===== src/rtl/booth_div_pkg.sv =====
// booth_div_pkg: state encoding, size defaults and sign helpers shared by the divider
package booth_div_pkg;
  localparam int W_DEF = 16;
  localparam int BPC_DEF = 2;
  typedef enum logic [2:0] {IDLE, PRE, ITER, FIX, DONE} state_t;
  function automatic logic [63:0] abs_n(input logic [63:0] x, input int n);
    logic [63:0] m;
    m = (n >= 64) ? '1 : (64'd1 << n) - 64'd1;
    return (x[n-1] ? ~x + 64'd1 : x) & m;
  endfunction
  function automatic logic [63:0] abs_2w(input logic [63:0] x, input int w);
    return abs_n(x, 2 * w);
  endfunction
  function automatic logic [63:0] abs_w(input logic [63:0] x, input int w);
    return abs_n(x, w);
  endfunction
  function automatic logic [63:0] saturate(input logic s, input int w);
    return s ? 64'd1 << (w - 1) : (64'd1 << (w - 1)) - 64'd1;
  endfunction
endpackage


===== src/rtl/booth_div_step.sv =====
// booth_div_step: one combinational restoring step, shifts in a dividend bit and trial-subtracts |divisor|
module booth_div_step #(
  parameter int W = 16
) (
  input  logic [W:0]   rem,
  input  logic         bit_in,
  input  logic [W-1:0] dvs,
  output logic [W:0]   rem_n,
  output logic         q
);
  logic [W:0] shifted;
  assign shifted = {rem[W-1:0], bit_in};
  assign q = {rem, bit_in} >= {2'b0, dvs};
  assign rem_n = q ? shifted - {1'b0, dvs} : shifted;
endmodule


===== src/rtl/booth_quotient_divider.sv =====
// booth_quotient_divider: sequential signed 2W/W restoring divider, BPC quotient bits per cycle, valid/ready on both sides
module booth_quotient_divider
  import booth_div_pkg::*;
#(
  parameter int W = W_DEF,
  parameter int BPC = BPC_DEF
) (
  input  logic           clk,
  input  logic           rst,
  input  logic           in_valid,
  output logic           in_ready,
  input  logic [2*W-1:0] dividend,
  input  logic [W-1:0]   divisor,
  output logic           out_valid,
  input  logic           out_ready,
  output logic [W-1:0]   quotient,
  output logic [W-1:0]   remainder,
  output logic           ovf,
  output logic           dbz
);
  localparam int CW = $clog2(W / BPC + 1);
  state_t state, state_n;
  logic [2*W-1:0] nrm;
  logic [W-1:0] dvs, sh, sh_n;
  logic [W:0] rem;
  logic [W:0] rc [BPC+1];
  logic [BPC-1:0] qb;
  logic [CW-1:0] cnt;
  logic sign_q, sign_r, pre_ovf, fix_ovf;
  assign rc[0] = rem;
  for (genvar g = 0; g < BPC; g++) begin : g_step
    booth_div_step #(.W(W)) u_step (
      .rem(rc[g]),
      .bit_in(sh[W-1-g]),
      .dvs(dvs),
      .rem_n(rc[g+1]),
      .q(qb[BPC-1-g])
    );
  end
  assign sh_n = {sh[W-1-BPC:0], qb};
  assign pre_ovf = nrm[2*W-1:W] >= dvs;
  assign fix_ovf = sign_q ? sh > {1'b1, {(W-1){1'b0}}} : sh[W-1];
  assign in_ready = state == IDLE;
  assign out_valid = state == DONE;
  always_ff @(posedge clk) state <= rst ? IDLE : state_n;
  always_comb begin
    state_n = state;
    case (state)
      IDLE: state_n = in_valid ? PRE : IDLE;
      PRE: state_n = (dvs == '0 || pre_ovf) ? DONE : ITER;
      ITER: state_n = cnt == '0 ? FIX : ITER;
      FIX: state_n = DONE;
      DONE: state_n = out_ready ? IDLE : DONE;
      default: state_n = IDLE;
    endcase
  end
  always_ff @(posedge clk) begin
    if (rst) begin
      quotient <= '0;
      remainder <= '0;
      ovf <= 1'b0;
      dbz <= 1'b0;
    end else begin
      case (state)
        IDLE: if (in_valid) begin
          nrm <= (2*W)'(abs_2w(64'(dividend), W));
          dvs <= W'(abs_w(64'(divisor), W));
          sign_q <= dividend[2*W-1] ^ divisor[W-1];
          sign_r <= dividend[2*W-1];
        end
        PRE: if (dvs == '0) begin
          dbz <= 1'b1;
          ovf <= 1'b0;
          quotient <= W'(saturate(sign_r, W));
          remainder <= sign_r ? -nrm[W-1:0] : nrm[W-1:0];
        end else if (pre_ovf) begin
          dbz <= 1'b0;
          ovf <= 1'b1;
          quotient <= W'(saturate(sign_q, W));
          remainder <= '0;
        end else begin
          rem <= {1'b0, nrm[2*W-1:W]};
          sh <= nrm[W-1:0];
          cnt <= CW'(W / BPC - 1);
        end
        ITER: begin
          rem <= rc[BPC];
          sh <= sh_n;
          cnt <= cnt - 1'b1;
        end
        FIX: begin
          dbz <= 1'b0;
          ovf <= fix_ovf;
          quotient <= fix_ovf ? W'(saturate(sign_q, W)) : sign_q ? -sh : sh;
          remainder <= fix_ovf ? '0 : sign_r ? -rem[W-1:0] : rem[W-1:0];
        end
        default: ;
      endcase
    end
  end
endmodule


===== config.mk =====
export PLATFORM = asap7
export DESIGN_NAME = booth_quotient_divider
export DESIGN_NICKNAME = d
export VERILOG_FILES = /design/src/rtl/booth_div_pkg.sv /design/src/rtl/booth_div_step.sv /design/src/rtl/booth_quotient_divider.sv
export SDC_FILE = /design/constraint.sdc
export NUM_CORES = 1
export LEC_CHECK = 0
export ABC_AREA = 1
export BUFFER_PORTS_ARGS = -buffer_cell BUFx2_ASAP7_75t_R
export CELL_PAD_IN_SITES_DETAIL_PLACEMENT = 1
export CELL_PAD_IN_SITES_GLOBAL_PLACEMENT = 2
export CORE_MARGIN = 1
export CORE_UTILIZATION = 36
export CORNER = WC
export CTS_CLUSTER_SIZE = 12
export DETAILED_ROUTE_END_ITERATION = 7
export PLACE_DENSITY_LB_ADDON = 0.1
export SYNTH_ARGS = -nofsm -noshare
export SYNTH_HDL_FRONTEND = slang
export SYNTH_SLANG_ARGS = --single-unit
export TNS_END_PERCENT = 10

===== constraint.sdc =====
# times in ps, capacitances in fF
create_clock -name clk -period 870 [get_ports clk]
set_input_delay 174 -clock clk [delete_from_list [all_inputs] [get_ports clk]]
set_output_delay 174 -clock clk [all_outputs]
set_load 2 [all_outputs]

### Word-level counts from Yosys, hierarchy flattened

Index checks and enable logic that the tools add are counted.

* bitwise logic cells: 4
* magnitude comparators: 4
* reduce and logical (&&, ||, !) cells: 9
* mux-type cells: 38
* equal/unequal tests: 7
* add/sub/neg operators: 8

Operators with widths (number)
* $mux W16: 13
* $pmux W16 S2: 3
* $mux W17: 4
* $neg A16 Y16: 3
* $ge A18 B16 Y1: 2
* $pmux W17 S2: 1
* $sub A17 B16 Y17: 2
* $add A32 B1 Y32 const B: 1
* $not A32 Y32: 1
* $mux W31: 1
* $add A16 B1 Y16 const B: 1
* $ge A16 B16 Y1: 1
* $gt A16 B16 Y1 const B: 1
* $logic_not A16 Y1: 1
* $not A16 Y16: 1
* $mux W15: 1
* $pmux W3 S5: 1
* $mux W4: 2
* $pmux W4 S2: 1
* $mux W1: 7
* $eq A3 B2 Y1 const B: 2
* $mux W3: 2
* $logic_not A4 Y1: 1
* $ne A2 B2 Y1 const B: 2
* other kinds (13): 15

* bits in registers: 124
* logic and storage cells: 84
* input bits: 52

### Longest topological paths before layout

Gate-level depths: netlist (run 1).

* depth in word-level cells: 5
* gate-level depth with buffers: 23
* depth with buffers taken out: 22

### Hierarchy

A second synthesis (run 1) with hierarchy kept.

* cells, all modules: 1661
* area, all modules: 188.199 um^2

Modules (own cells, without submodules)
* booth_quotient_divider: area an instance 133.757 um^2, cells each 1151, instances 1
* booth_div_step: area an instance 27.221 um^2, cells each 255, instances 2

### Worst setup path before layout (run 1)

OpenSTA, ideal clock, no wires.

* path type: flip-flop to flip-flop
* start point: reg dvs[1]
* end point: reg rem[15]
* stages on the path, launching flop included: 21
* path slack: -107.7 ps
* arrival time: 947.7 ps
* clock period less this slack: 977.7 ps
* required time: 840.0 ps
* library setup time: 30.0 ps
* path buffers: 2
* cells stage by stage: DFFHQNx1 -> INVx1 -> FAx1 -> INVx1 -> NOR3x1 -> OAI21x1 -> OAI21x1 -> AOI21x1 -> BUFx6f -> AO21x1 -> INVx1 -> FAx1 -> NAND3x1 -> AOI21x1 -> AOI21x1 -> OAI21x1 -> AOI21x1 -> BUFx6f -> AOI21x1 -> OAI21x1 -> AOI21x1

* word-level cells in the longest chain between the ends: 5
* elaborated cells between the ends (all ways): 12
* those cells by class: add/sub: 2; order compare: 3; eq/ne: 2; mux: 3; reduce/logical: 2

Ends and longest elaborated chain
* start, declared: RTL line booth_quotient_divider.sv:24 `logic [W-1:0] dvs, sh, sh_n;`
* start signal, assigned: RTL line booth_quotient_divider.sv:67 `dvs <= W'(abs_w(64'(divisor), W));`
* $sub A17 B16 Y17 or $ge A18 B16 Y1 (tied branches): RTL line booth_div_step.sv:14, booth_div_step.sv:13
* $mux W17: RTL line booth_div_step.sv:14 `assign rem_n = q ? shifted - {1'b0, dvs} : shifted;`
* $sub A17 B16 Y17 or $ge A18 B16 Y1 (tied branches): RTL line booth_div_step.sv:14, booth_div_step.sv:13
* $mux W17: RTL line booth_div_step.sv:14
* $pmux W17 S2: RTL line booth_quotient_divider.sv:64 `case (state)`
* end signal, assigned: RTL line booth_quotient_divider.sv:82 `rem <= {1'b0, nrm[2*W-1:W]};`
* end signal, assigned: RTL line booth_quotient_divider.sv:87 `rem <= rc[BPC];`
* end, declared: RTL line booth_quotient_divider.sv:25 `logic [W:0] rem;`

Several ways; a longest one is shown, not always the timed one.
A chain may end at the register's enable or synchronous reset.

### Worst setup path in the final report (run 1)

* start point: reg dvs[14]
* end point: reg rem[4]

* word-level cells in the longest chain between the ends: 5
* elaborated cells between the ends (all ways): 12
* those cells by class: add/sub: 2; order compare: 3; eq/ne: 2; mux: 3; reduce/logical: 2

Ends and longest elaborated chain (RTL line)
* $ge A18 B16 Y1 or $sub A17 B16 Y17 (tied branches): booth_div_step.sv:13, booth_div_step.sv:14
* $mux W17: booth_div_step.sv:14
* $sub A17 B16 Y17 or $ge A18 B16 Y1 (tied branches): booth_div_step.sv:14, booth_div_step.sv:13
* $mux W17: booth_div_step.sv:14
* $pmux W17 S2: booth_quotient_divider.sv:64

Several ways; a longest one is shown, not always the timed one.

==> results of run 1 <==
## what timing repair did
item	CTS	global route
pin swaps	1	11
hold endpoints to repair	0	0
setup buffers	2	8
setup endpoints to repair	16	18
hold buffers	0	0
resized for setup	1	11
## layout by cell type (no fill, tap or decap), drive strengths merged, types with 3 or more instances in the layout
| master | instances |
|---|---|
| OR4 | 7 |
| AO21 | 139 |
| AOI211 | 5 |
| AND2 | 31 |
| AO32 | 16 |
| NOR2 | 236 |
| INV | 220 |
| XNOR2 | 35 |
| OR2 | 3 |
| OAI21 | 107 |
| NAND2 | 148 |
| MAJ | 4 |
| OR5 | 4 |
| OA21 | 85 |
| NOR3 | 6 |
| OA211 | 4 |
| AND4 | 6 |
| XOR2 | 102 |
| FA | 3 |
| AOI22 | 12 |
| AND3 | 26 |
| OR3 | 14 |
| DFFHQN | 124 |
| AOI21 | 113 |
| NAND3 | 11 |
| AO22 | 5 |
| BUF | 218 |
| AND5 | 3 |
## flip-flops by register name, summed over array words and instances, names as in the netlist, 3 cells and up
signal,flops
state,3
nrm,32
cnt,4
sh,16
dvs,16
remainder,16
rem,17
quotient,16
## worst max-delay path: stages, from the launching register on
cell and delay [ps]:
DFFHQNx1 118, XNOR2x1 66, NAND2x1 41, NOR2x1 30, NAND2x1 21, NOR2x1 28
NOR2x2 27, OAI21x1 21, BUFx3 65, NOR2x1 46, OAI21x1 48, NAND3x1 36
AOI21x1 37, AOI21x1 29, OAI21x1 38, AOI21x1 30, BUFx10 50, AOI21x1 30
OAI21x1 28, AOI21x1 21
## logic make-up after synthesis
group / count (synthesis) / share of synthesized area, %
xor+xnor: 137 / 12.55
flops: 124 / 20.53
compound gates: 489 / 29.84
buf+inv: 299 / 10.01
fa+ha+maj: 7 / 0.6459
simple gates: 495 / 26.41
## metrics by stage
step	hold WS (ps)	cell area [sq um]	instances	setup TNS [ps]
4_1_cts	82.70	195.4	1846	0
6_report	81.25	196.3	1854	0
3_5_place_dp	82.52	186.7	1813	-57.22
2_1_floorplan	75.57	176.1	1551	-1067
5_1_grt	86.22	196.3	1854	-266.4
3_3_place_gp	82.02	186.7	1813	0
## final timing paths
| kind | end | cells after the start | slack, ps |
|---|---|---|---|
| hold / removal | dbz$_SDFFE_PP0P_ | 1 | 81 |
| hold reg to reg | dbz$_SDFFE_PP0P_ | 1 | 81 |
| setup reg to reg | rem[4]$_DFFE_PP_ | 19 | 12 |
| setup / recovery | rem[4]$_DFFE_PP_ | 19 | 12 |
## layer usage
| metal | vias up | routed length, um | GRT usage (%) |
|---|---|---|---|
| M1 | 5261 | - | - |
| M2 | 7471 | 2381 | 27.05 |
| M3 | 469 | 2266 | 19.53 |
| M4 | 36 | 316 | 2.640 |
| M5 | 0 | 55 | 1.575 |
| M6 | 0 | 0 | 0 |
| M7 | - | 0 | 0 |
## cell type report
| type | count | area share (%) |
|---|---|---|
| clock inverters | 7 | 0.5571 |
| repair buffers | 194 | 7.502 |
| well taps | 162 | 2.407 |
| flip-flops and latches | 124 | 18.44 |
| clock buffers | 24 | 3.773 |
| inverters | 215 | 4.939 |
| multi-input cells | 1128 | 62.38 |
==> impl_metrics.csv, run 1 <==
group,metric,value,unit
critical_path,path_max_fanout,20,
critical_path,reg2reg_from,"dvs[14]$_DFFE_PP_",
layout,fillers,3135,
logic_synthesis,synth_warnings,1,
route,drt-pass1-iter-count,4,
sta,skew,19.87,ps
route,drt-initial-drc-count,238,
hold_path,hold_class,"flop to flop",
sta,worst_pin_slew,244.8,ps
placement,portBuffers,87,
sta,period_share,98.59,%
run_status,outcome,"completed",
critical_path,arrival,943,ps
sta,relSlewSlack,23.51,%
logic_synthesis,syn_nets,1606,
route,via_per_inst,7.140,
logic_synthesis,synth_top_area_share,20.53,%
critical_path,criticalPathCategory,"flop to flop",
clocking,cts.reportedPaths.clkPinSlew,19,ps
sta,setup_viol,0,
logic_synthesis,synthTopCellsByCount,"NOR2x1, INVx1, AO21x1, NAND2x1, DFFHQNx1",
clocking,cts_root_buf,"BUFx8",
logic_synthesis,synth-async-reset-ratio,0,%
hold_path,min-delay-start,"dbz$_SDFFE_PP0P_",
floorplan,start_util,36.45,%
clocking,numCtsBuffers,17,
layout,multiInputGateArea,122.4,sq um
sta,finalMaxSlewViolations,0,
clocking,htree_levels,4,
job,maxCapViolations,0,
route,wirelength,5.021,mm
logic_synthesis,syn_inst,1551,
critical_path,worstPathRequired,955,ps
floorplan,die_x,24.12,um
route,ant_nets,0,
global_routing,grt_util_all_layers,10.41,%
layout,regArea,36.20,sq um
clocking,insertion_delay,124,ps
clocking,cts_buffer_depth,2,
floorplan,core-area,483.0,sq um
floorplan,dieArea,581.6,sq um
logic_synthesis,synth_largest_area_cell,"DFFHQNx1",
floorplan,die_h,24.12,um
floorplan,rows,81,
sta,hold_violations,0,
logic_synthesis,ys_seq_area_share,20.53,%
layout,n_antenna_cell,0,
global_routing,grt.overflow.total,0,
logic_synthesis,synth.distinct_cells,44,
logic_synthesis,syn_area,176.1,sq um
route,wl_per_cell,2.708,um
global_routing,grt_pass1_vias,12180,
sta,timing.final.ws_setup,12.26,ps
sta,rsz0062_at_grt,"true",
critical_path,crit_path_start_kind,"flop",
floorplan,ios,88,
clocking,cts_sinks,124,
logic_synthesis,ys_top_cells_by_area,"DFFHQNx1, NOR2x1, XOR2x2",
global_routing,grt_pass1_wl,7.364,mm
logic_synthesis,avgSynthCellArea,0.1135,sq um
logic_synthesis,ys_ff_latch,124,
critical_path,crit_start,"dvs[14]$_DFFE_PP_",
layout,syn2layout_area_growth,11.48,%
clocking,cts_tree,"built",
sta,fmax,1.166,GHz
sta,fin_crit,857.7,ps
layout,final_core_util,40.64,%
placement,pre_cts_ws,-9.285,ps
placement,dp_hpwl,4.196,mm
route,drcViolationCount,0,
global_routing,grt_max_degree,41,
layout,final_nets,1735,
logic_synthesis,synth_top_flop_cell,"DFFHQNx1",
layout,drive_gt1_share,31.26,%
critical_path,cp-end-kind,"flop",
logic_synthesis,synth_most_common_cell,"NOR2x1",
placement,gp_congestion,0.6243,
route,vias,13240,
Power of run 1 is left out: the tool's default activity adds up to more than one toggle a clock period on the data nets, which glitch-free logic cannot reach.
==> inputs of run 2 (changes only) <==
--- a/config.mk
+++ b/config.mk
@@ -9,6 +9,7 @@
 export BUFFER_PORTS_ARGS = -buffer_cell BUFx2_ASAP7_75t_R
 export CELL_PAD_IN_SITES_DETAIL_PLACEMENT = 1
 export CELL_PAD_IN_SITES_GLOBAL_PLACEMENT = 2
+export CORE_ASPECT_RATIO = 1.2
 export CORE_MARGIN = 1
 export CORE_UTILIZATION = 36
 export CORNER = WC
==> run 2 against run 1 <==
  * Non-clock buffer count rose by 6
  * Die area barely moved
  * Critical path depth did not move
  * Worst setup slack improved by 15 ps
  * Sequential cell count did not move
  * Worst hold slack got worse by 0.92 ps
  * Critical endpoint is now rem[1]$_DFFE_PP_
==> impl_metrics.csv, run 2 (same netlist as run 1, synthesis figures left out) <==
group,metric,value,unit
sta,fin_crit,842.8,ps
layout,regArea,36.25,sq um
floorplan,die_x,22.19,um
sta,relSlewSlack,16.53,%
clocking,cts_sinks,124,
layout,largest_register_ff_count,32,
layout,final_nets,1741,
route,drt-initial-drc-count,140,
critical_path,arrival,933,ps
clocking,cts_tree,"built",
sta,worst_pin_slew,267.1,ps
placement,portBuffers,87,
floorplan,dieArea,582.0,sq um
layout,fillers,3228,
sta,finalMaxSlewViolations,0,
clocking,numCtsBuffers,17,
clocking,cts_root_buf,"BUFx8",
layout,final_common_cell,"NOR2x1",
sta,rsz0062_at_grt,"true",
floorplan,core-area,484.0,sq um
layout,n_antenna_cell,0,
global_routing,grt_pass1_wl,7.251,mm
clocking,cts.reportedPaths.clkPinSlew,18,ps
hold_path,hold_class,"flop to flop",
clocking,cts_buffer_depth,2,
sta,period_share,96.88,%
critical_path,worstPathRequired,961,ps
global_routing,grt_pass1_vias,12520,
layout,final_cells,1877,
layout,final_cell_mix,"NOR2x1, INVx1, BUFx2, AO21x1, NAND2x1",
layout,largest_register,"nrm",
sta,skew,13.97,ps
placement,placed_cells,1829,
route,wirelength,4.927,mm
clocking,insertion_delay,121,ps
route,vias,13080,
layout,top_regs,"nrm: 32 flops, rem: 17 flops",
placement,dp_hpwl,4.162,mm
layout,drive_gt1_share,31.55,%
run_status,outcome,"completed",
critical_path,path_max_fanout,12,
clocking,htree_levels,4,
sta,timing.final.ws_setup,27.15,ps
global_routing,grt.overflow.total,0,
route,ant_nets,0,
sta,fmax,1.186,GHz
floorplan,die_h,26.23,um
critical_path,criticalPathCategory,"flop to flop",
route,via_per_inst,6.966,
layout,multiInputGateArea,122.3,sq um
global_routing,grt_max_degree,65,
route,wl_per_cell,2.625,um
route,drcViolationCount,0,
sta,hold_violations,0,
critical_path,crit_path_start_kind,"flop",
floorplan,ios,88,
floorplan,rows,89,
sta,setup_viol,0,
placement,gp_congestion,0.6008,
layout,syn2layout_area_growth,11.78,%
critical_path,cp-end-kind,"flop",
job,maxCapViolations,0,
placement,pre_cts_ws,12.36,ps
route,drt-pass1-iter-count,4,
global_routing,grt_util_all_layers,10.30,%
floorplan,start_util,36.38,%
[run 2: stage by stage]
| stage | area [sq um] | utilization, % | TNS (ps) | hold WS [ps] |
|---|---|---|---|---|
| global placement | 187.3 | 38.69 | 0 | 80.18 |
| detailed placement | 187.3 | 38.69 | 0 | 80.82 |
| finish | 196.8 | 40.67 | 0 | 80.33 |
| global route | 196.8 | 40.67 | -14.48 | 82.64 |
| floorplan | 176.1 | - | -1067 | 75.57 |
| CTS | 195.3 | 40.34 | 0 | 81.02 |
[run 2: timing repair]
item                                    in CTS  in global routing
hold buffers                                 0                  0
resized for setup                            0                 14
setup buffers                                0                 15
endpoints found under the setup margin       0                 18
endpoints found under the hold margin        0                  0
[run 2: area by class of cell]
type                       instances  share of cell area, %
clock buffer                      27                  3.844
clock inverter                     5                 0.2074
inverter                         215                  4.926
multi-input combinational       1128                  62.14
sequential                       124                  18.41
tap                              178                  2.637
timing repair buffer             200                  7.830
[run 2: critical path: stages, from the launching register on]
cell and delay, ps:
DFFHQNx2 116, XNOR2x1 58, NAND2x1 41, NOR2x1 37
NAND2x1 29, NOR2x1 29, NOR2x2 25, BUFx2 78
AOI21x1 54, OAI21x1 46, AOI22x1 34, BUFx2 46
NAND3x1 28, NOR2x1 25, NOR2x1 24, OAI21x1 26
BUFx3 41, AOI21x1 23, OAI21x1 27, AOI21x1 20
[run 2: metal layers]
layer  wire length [um]  track usage [%]
M2                 1860            21.26
M3                 2779            24.06
M4                  182            1.762
M5                  105            2.101
M6                    0                0
M7                    0                0
[run 2: path summary, 6_finish.rpt]
check / slack, ps / end / cells past startpoint / from
min: 80 / dbz$_SDFFE_PP0P_ / 1 / dbz$_SDFFE_PP0P_
max reg2reg: 27 / rem[1]$_DFFE_PP_ / 19 / rem[7]$_DFFE_PP_
min reg2reg: 80 / dbz$_SDFFE_PP0P_ / 1 / dbz$_SDFFE_PP0P_
max: 27 / rem[1]$_DFFE_PP_ / 19 / rem[7]$_DFFE_PP_
Power of run 2 is left out for the same reason.
==> inputs of run 3 (changes only) <==
--- a/config.mk
+++ b/config.mk
@@ -15,7 +15,8 @@
 export CORNER = WC
 export CTS_CLUSTER_SIZE = 12
 export DETAILED_ROUTE_END_ITERATION = 7
-export PLACE_DENSITY_LB_ADDON = 0.1
+export PLACE_DENSITY = 0.79
+export SKIP_CTS_REPAIR_TIMING = 1
 export SYNTH_ARGS = -nofsm -noshare
 export SYNTH_HDL_FRONTEND = slang
 export SYNTH_SLANG_ARGS = --single-unit
==> run 3 against run 2 <==
  * The flow now finishes with violations (negative setup slack)
  * Via count rose by 1.7%
  * First-iteration DRC count increased by 21%
  * Count of clock-buffer cells in the layout shrank 1
  * Maximum frequency decreased by 3.6%
  * Critical path type unchanged
==> impl_metrics.csv, run 3 (same netlist as run 1, synthesis figures left out) <==
group,metric,value,unit
layout,fillers,3168,
layout,top_regs,"nrm: 32 flops, rem: 17 flops",
placement,dp_hpwl,3.981,mm
layout,largest_register_ff_count,32,
clocking,insertion_delay,118,ps
floorplan,core-area,484.0,sq um
hold_path,min_to,"dbz$_SDFFE_PP0P_",
run_status,outcome,"finished with violations",
sta,fin_tns_setup,-4.541,ps
route,wirelength,4.815,mm
sta,worst_pin_slew,243.6,ps
placement,gp_congestion,0.6215,
route,wl_per_cell,2.554,um
sta,hold_violations,0,
critical_path,r2r_end,"sh[0]$_DFFE_PP_",
sta,relSlewSlack,23.86,%
layout,n_antenna_cell,0,
critical_path,cp-end-kind,"flop",
route,drt-initial-drc-count,169,
clocking,cts_root_buf,"BUFx8",
sta,fin_crit,874.5,ps
layout,fin_area,197.3,sq um
hold_path,min-delay-start,"dbz$_SDFFE_PP0P_",
critical_path,worstPathRequired,972,ps
floorplan,rows,89,
critical_path,criticalPathCategory,"flop to flop",
layout,final_common_cell,"NOR2x1",
route,vias,13300,
run_status,violations,"negative setup slack",
sta,skew,13.84,ps
hold_path,hold_path_depth,1,
global_routing,grt_pass1_vias,12470,
floorplan,dieArea,582.0,sq um
sta,setup_viol,1,
floorplan,ios,88,
global_routing,grt_max_degree,35,
job,maxCapViolations,0,
floorplan,die_h,26.23,um
clocking,numCtsBuffers,17,
critical_path,ff2ff_setup_slack,-5,ps
floorplan,die_x,22.19,um
layout,final_nets,1749,
critical_path,reg2reg_from,"sh[15]$_DFFE_PP_",
route,drcViolationCount,0,
layout,syn2layout_area_growth,12.06,%
clocking,htree_levels,4,
clocking,cts_tree,"built",
global_routing,grt_pass1_wl,7.118,mm
critical_path,path_max_fanout,5,
route,ant_nets,0,
layout,largest_register,"nrm",
layout,drive_gt1_share,32.45,%
route,via_per_inst,7.055,
sta,period_share,100.5,%
placement,portBuffers,87,
critical_path,rr_worst_depth,20,
layout,final_core_util,40.77,%
critical_path,arrival,976,ps
global_routing,grt_util_all_layers,9.912,%
sta,fmax,1.143,GHz
critical_path,crit_path_start_kind,"flop",
hold_path,hold_class,"flop to flop",
clocking,cts_buffer_depth,2,
sta,rsz0062_at_grt,"true",
sta,finalMaxSlewViolations,0,
global_routing,grt.overflow.total,0,
clocking,cts_sinks,124,
floorplan,start_util,36.38,%
placement,placed_cell_area,185.8,sq um
sta,timing.final.ws_setup,-4.541,ps
layout,final_cell_mix,"NOR2x1, INVx1, BUFx2, AO21x1, NAND2x1",
route,drt-pass1-iter-count,4,
clocking,cts.reportedPaths.clkPinSlew,19,ps
placement,pre_cts_ws,8.175,ps
## run 3: cell count changes in the layout (fill, tap and decap cells not counted)
cell / change
INVx2: +1
BUFx3: +4
BUFx4f: +5
BUFx24: -1
NAND2x1: -2
BUFx2: +3
DFFHQNx1: -7
BUFx5: -3
DFFHQNx2: +7
BUFx10: -1
INVx5: +1
INVx1: -1
NAND2x2: +2
## run 3: worst max-delay path, stage by stage, from the launching register on
cell,delay [ps]
DFFHQNx1,87
INVx2,22
NOR2x1,21
FAx1,43
INVx1,46
FAx1,62
OAI21x1,35
AOI21x1,40
AOI21x1,41
OAI21x1,40
XOR2x2,46
NOR2x2,19
OAI21x1,37
BUFx3,41
AOI21x1,24
AOI21x1,30
OAI21x1,26
AOI21x1,61
BUFx10,59
NOR2x1,23
OR3x1,53
## run 3: layer usage
layer | part of all wire (%) | routed length (um) | vias to the layer above | GRT usage [%]
M1 | - | - | 5289 | -
M2 | 39 | 1874 | 7462 | 21.69
M3 | 54 | 2606 | 469 | 22.34
M4 | 5.5 | 265 | 75 | 1.958
M5 | 1.4 | 68 | 2 | 1.446
M6 | 0 | 0 | 2 | 0
M7 | 0 | 0 | - | 0
## run 3: cell type report
cell class	count	area, sq um	share of cell area [%]
clock buffer	26	6.998	3.547
timing repair buffer	208	16.14	8.179
sequential	124	36.35	18.42
clock inverter	6	0.5103	0.2586
multi-input combinational	1128	122.4	62.04
tap	178	5.190	2.630
inverter	215	9.710	4.921
## run 3: worst max path at each step
| stage | slack, ps | endpoint | from | cells past startpoint |
|---|---|---|---|---|
| finish | -5 | sh[0]$_DFFE_PP_ | sh[15]$_DFFE_PP_ | 20 |
| global route | -19 | sh[0]$_DFFE_PP_ | sh[15]$_DFFE_PP_ | 20 |
| CTS | -1 | sh[0]$_DFFE_PP_ | sh[15]$_DFFE_PP_ | 20 |
| detailed placement | 8 | sh[0]$_DFFE_PP_ | sh[15]$_DFFE_PP_ | 20 |
| global placement | 20 | sh[0]$_DFFE_PP_ | sh[15]$_DFFE_PP_ | 20 |
| floorplan | -75 | rem[15]$_DFFE_PP_ | dvs[1]$_DFFE_PP_ | 20 |
## run 3: through the flow
step,hold WS [ps],std cells
2_1_floorplan,75.57,1551
3_3_place_gp,80.25,1810
3_5_place_dp,81.63,1810
4_1_cts,81.80,1842
5_1_grt,85.66,1885
6_report,81.26,1885
Power of run 3 is left out for the same reason.
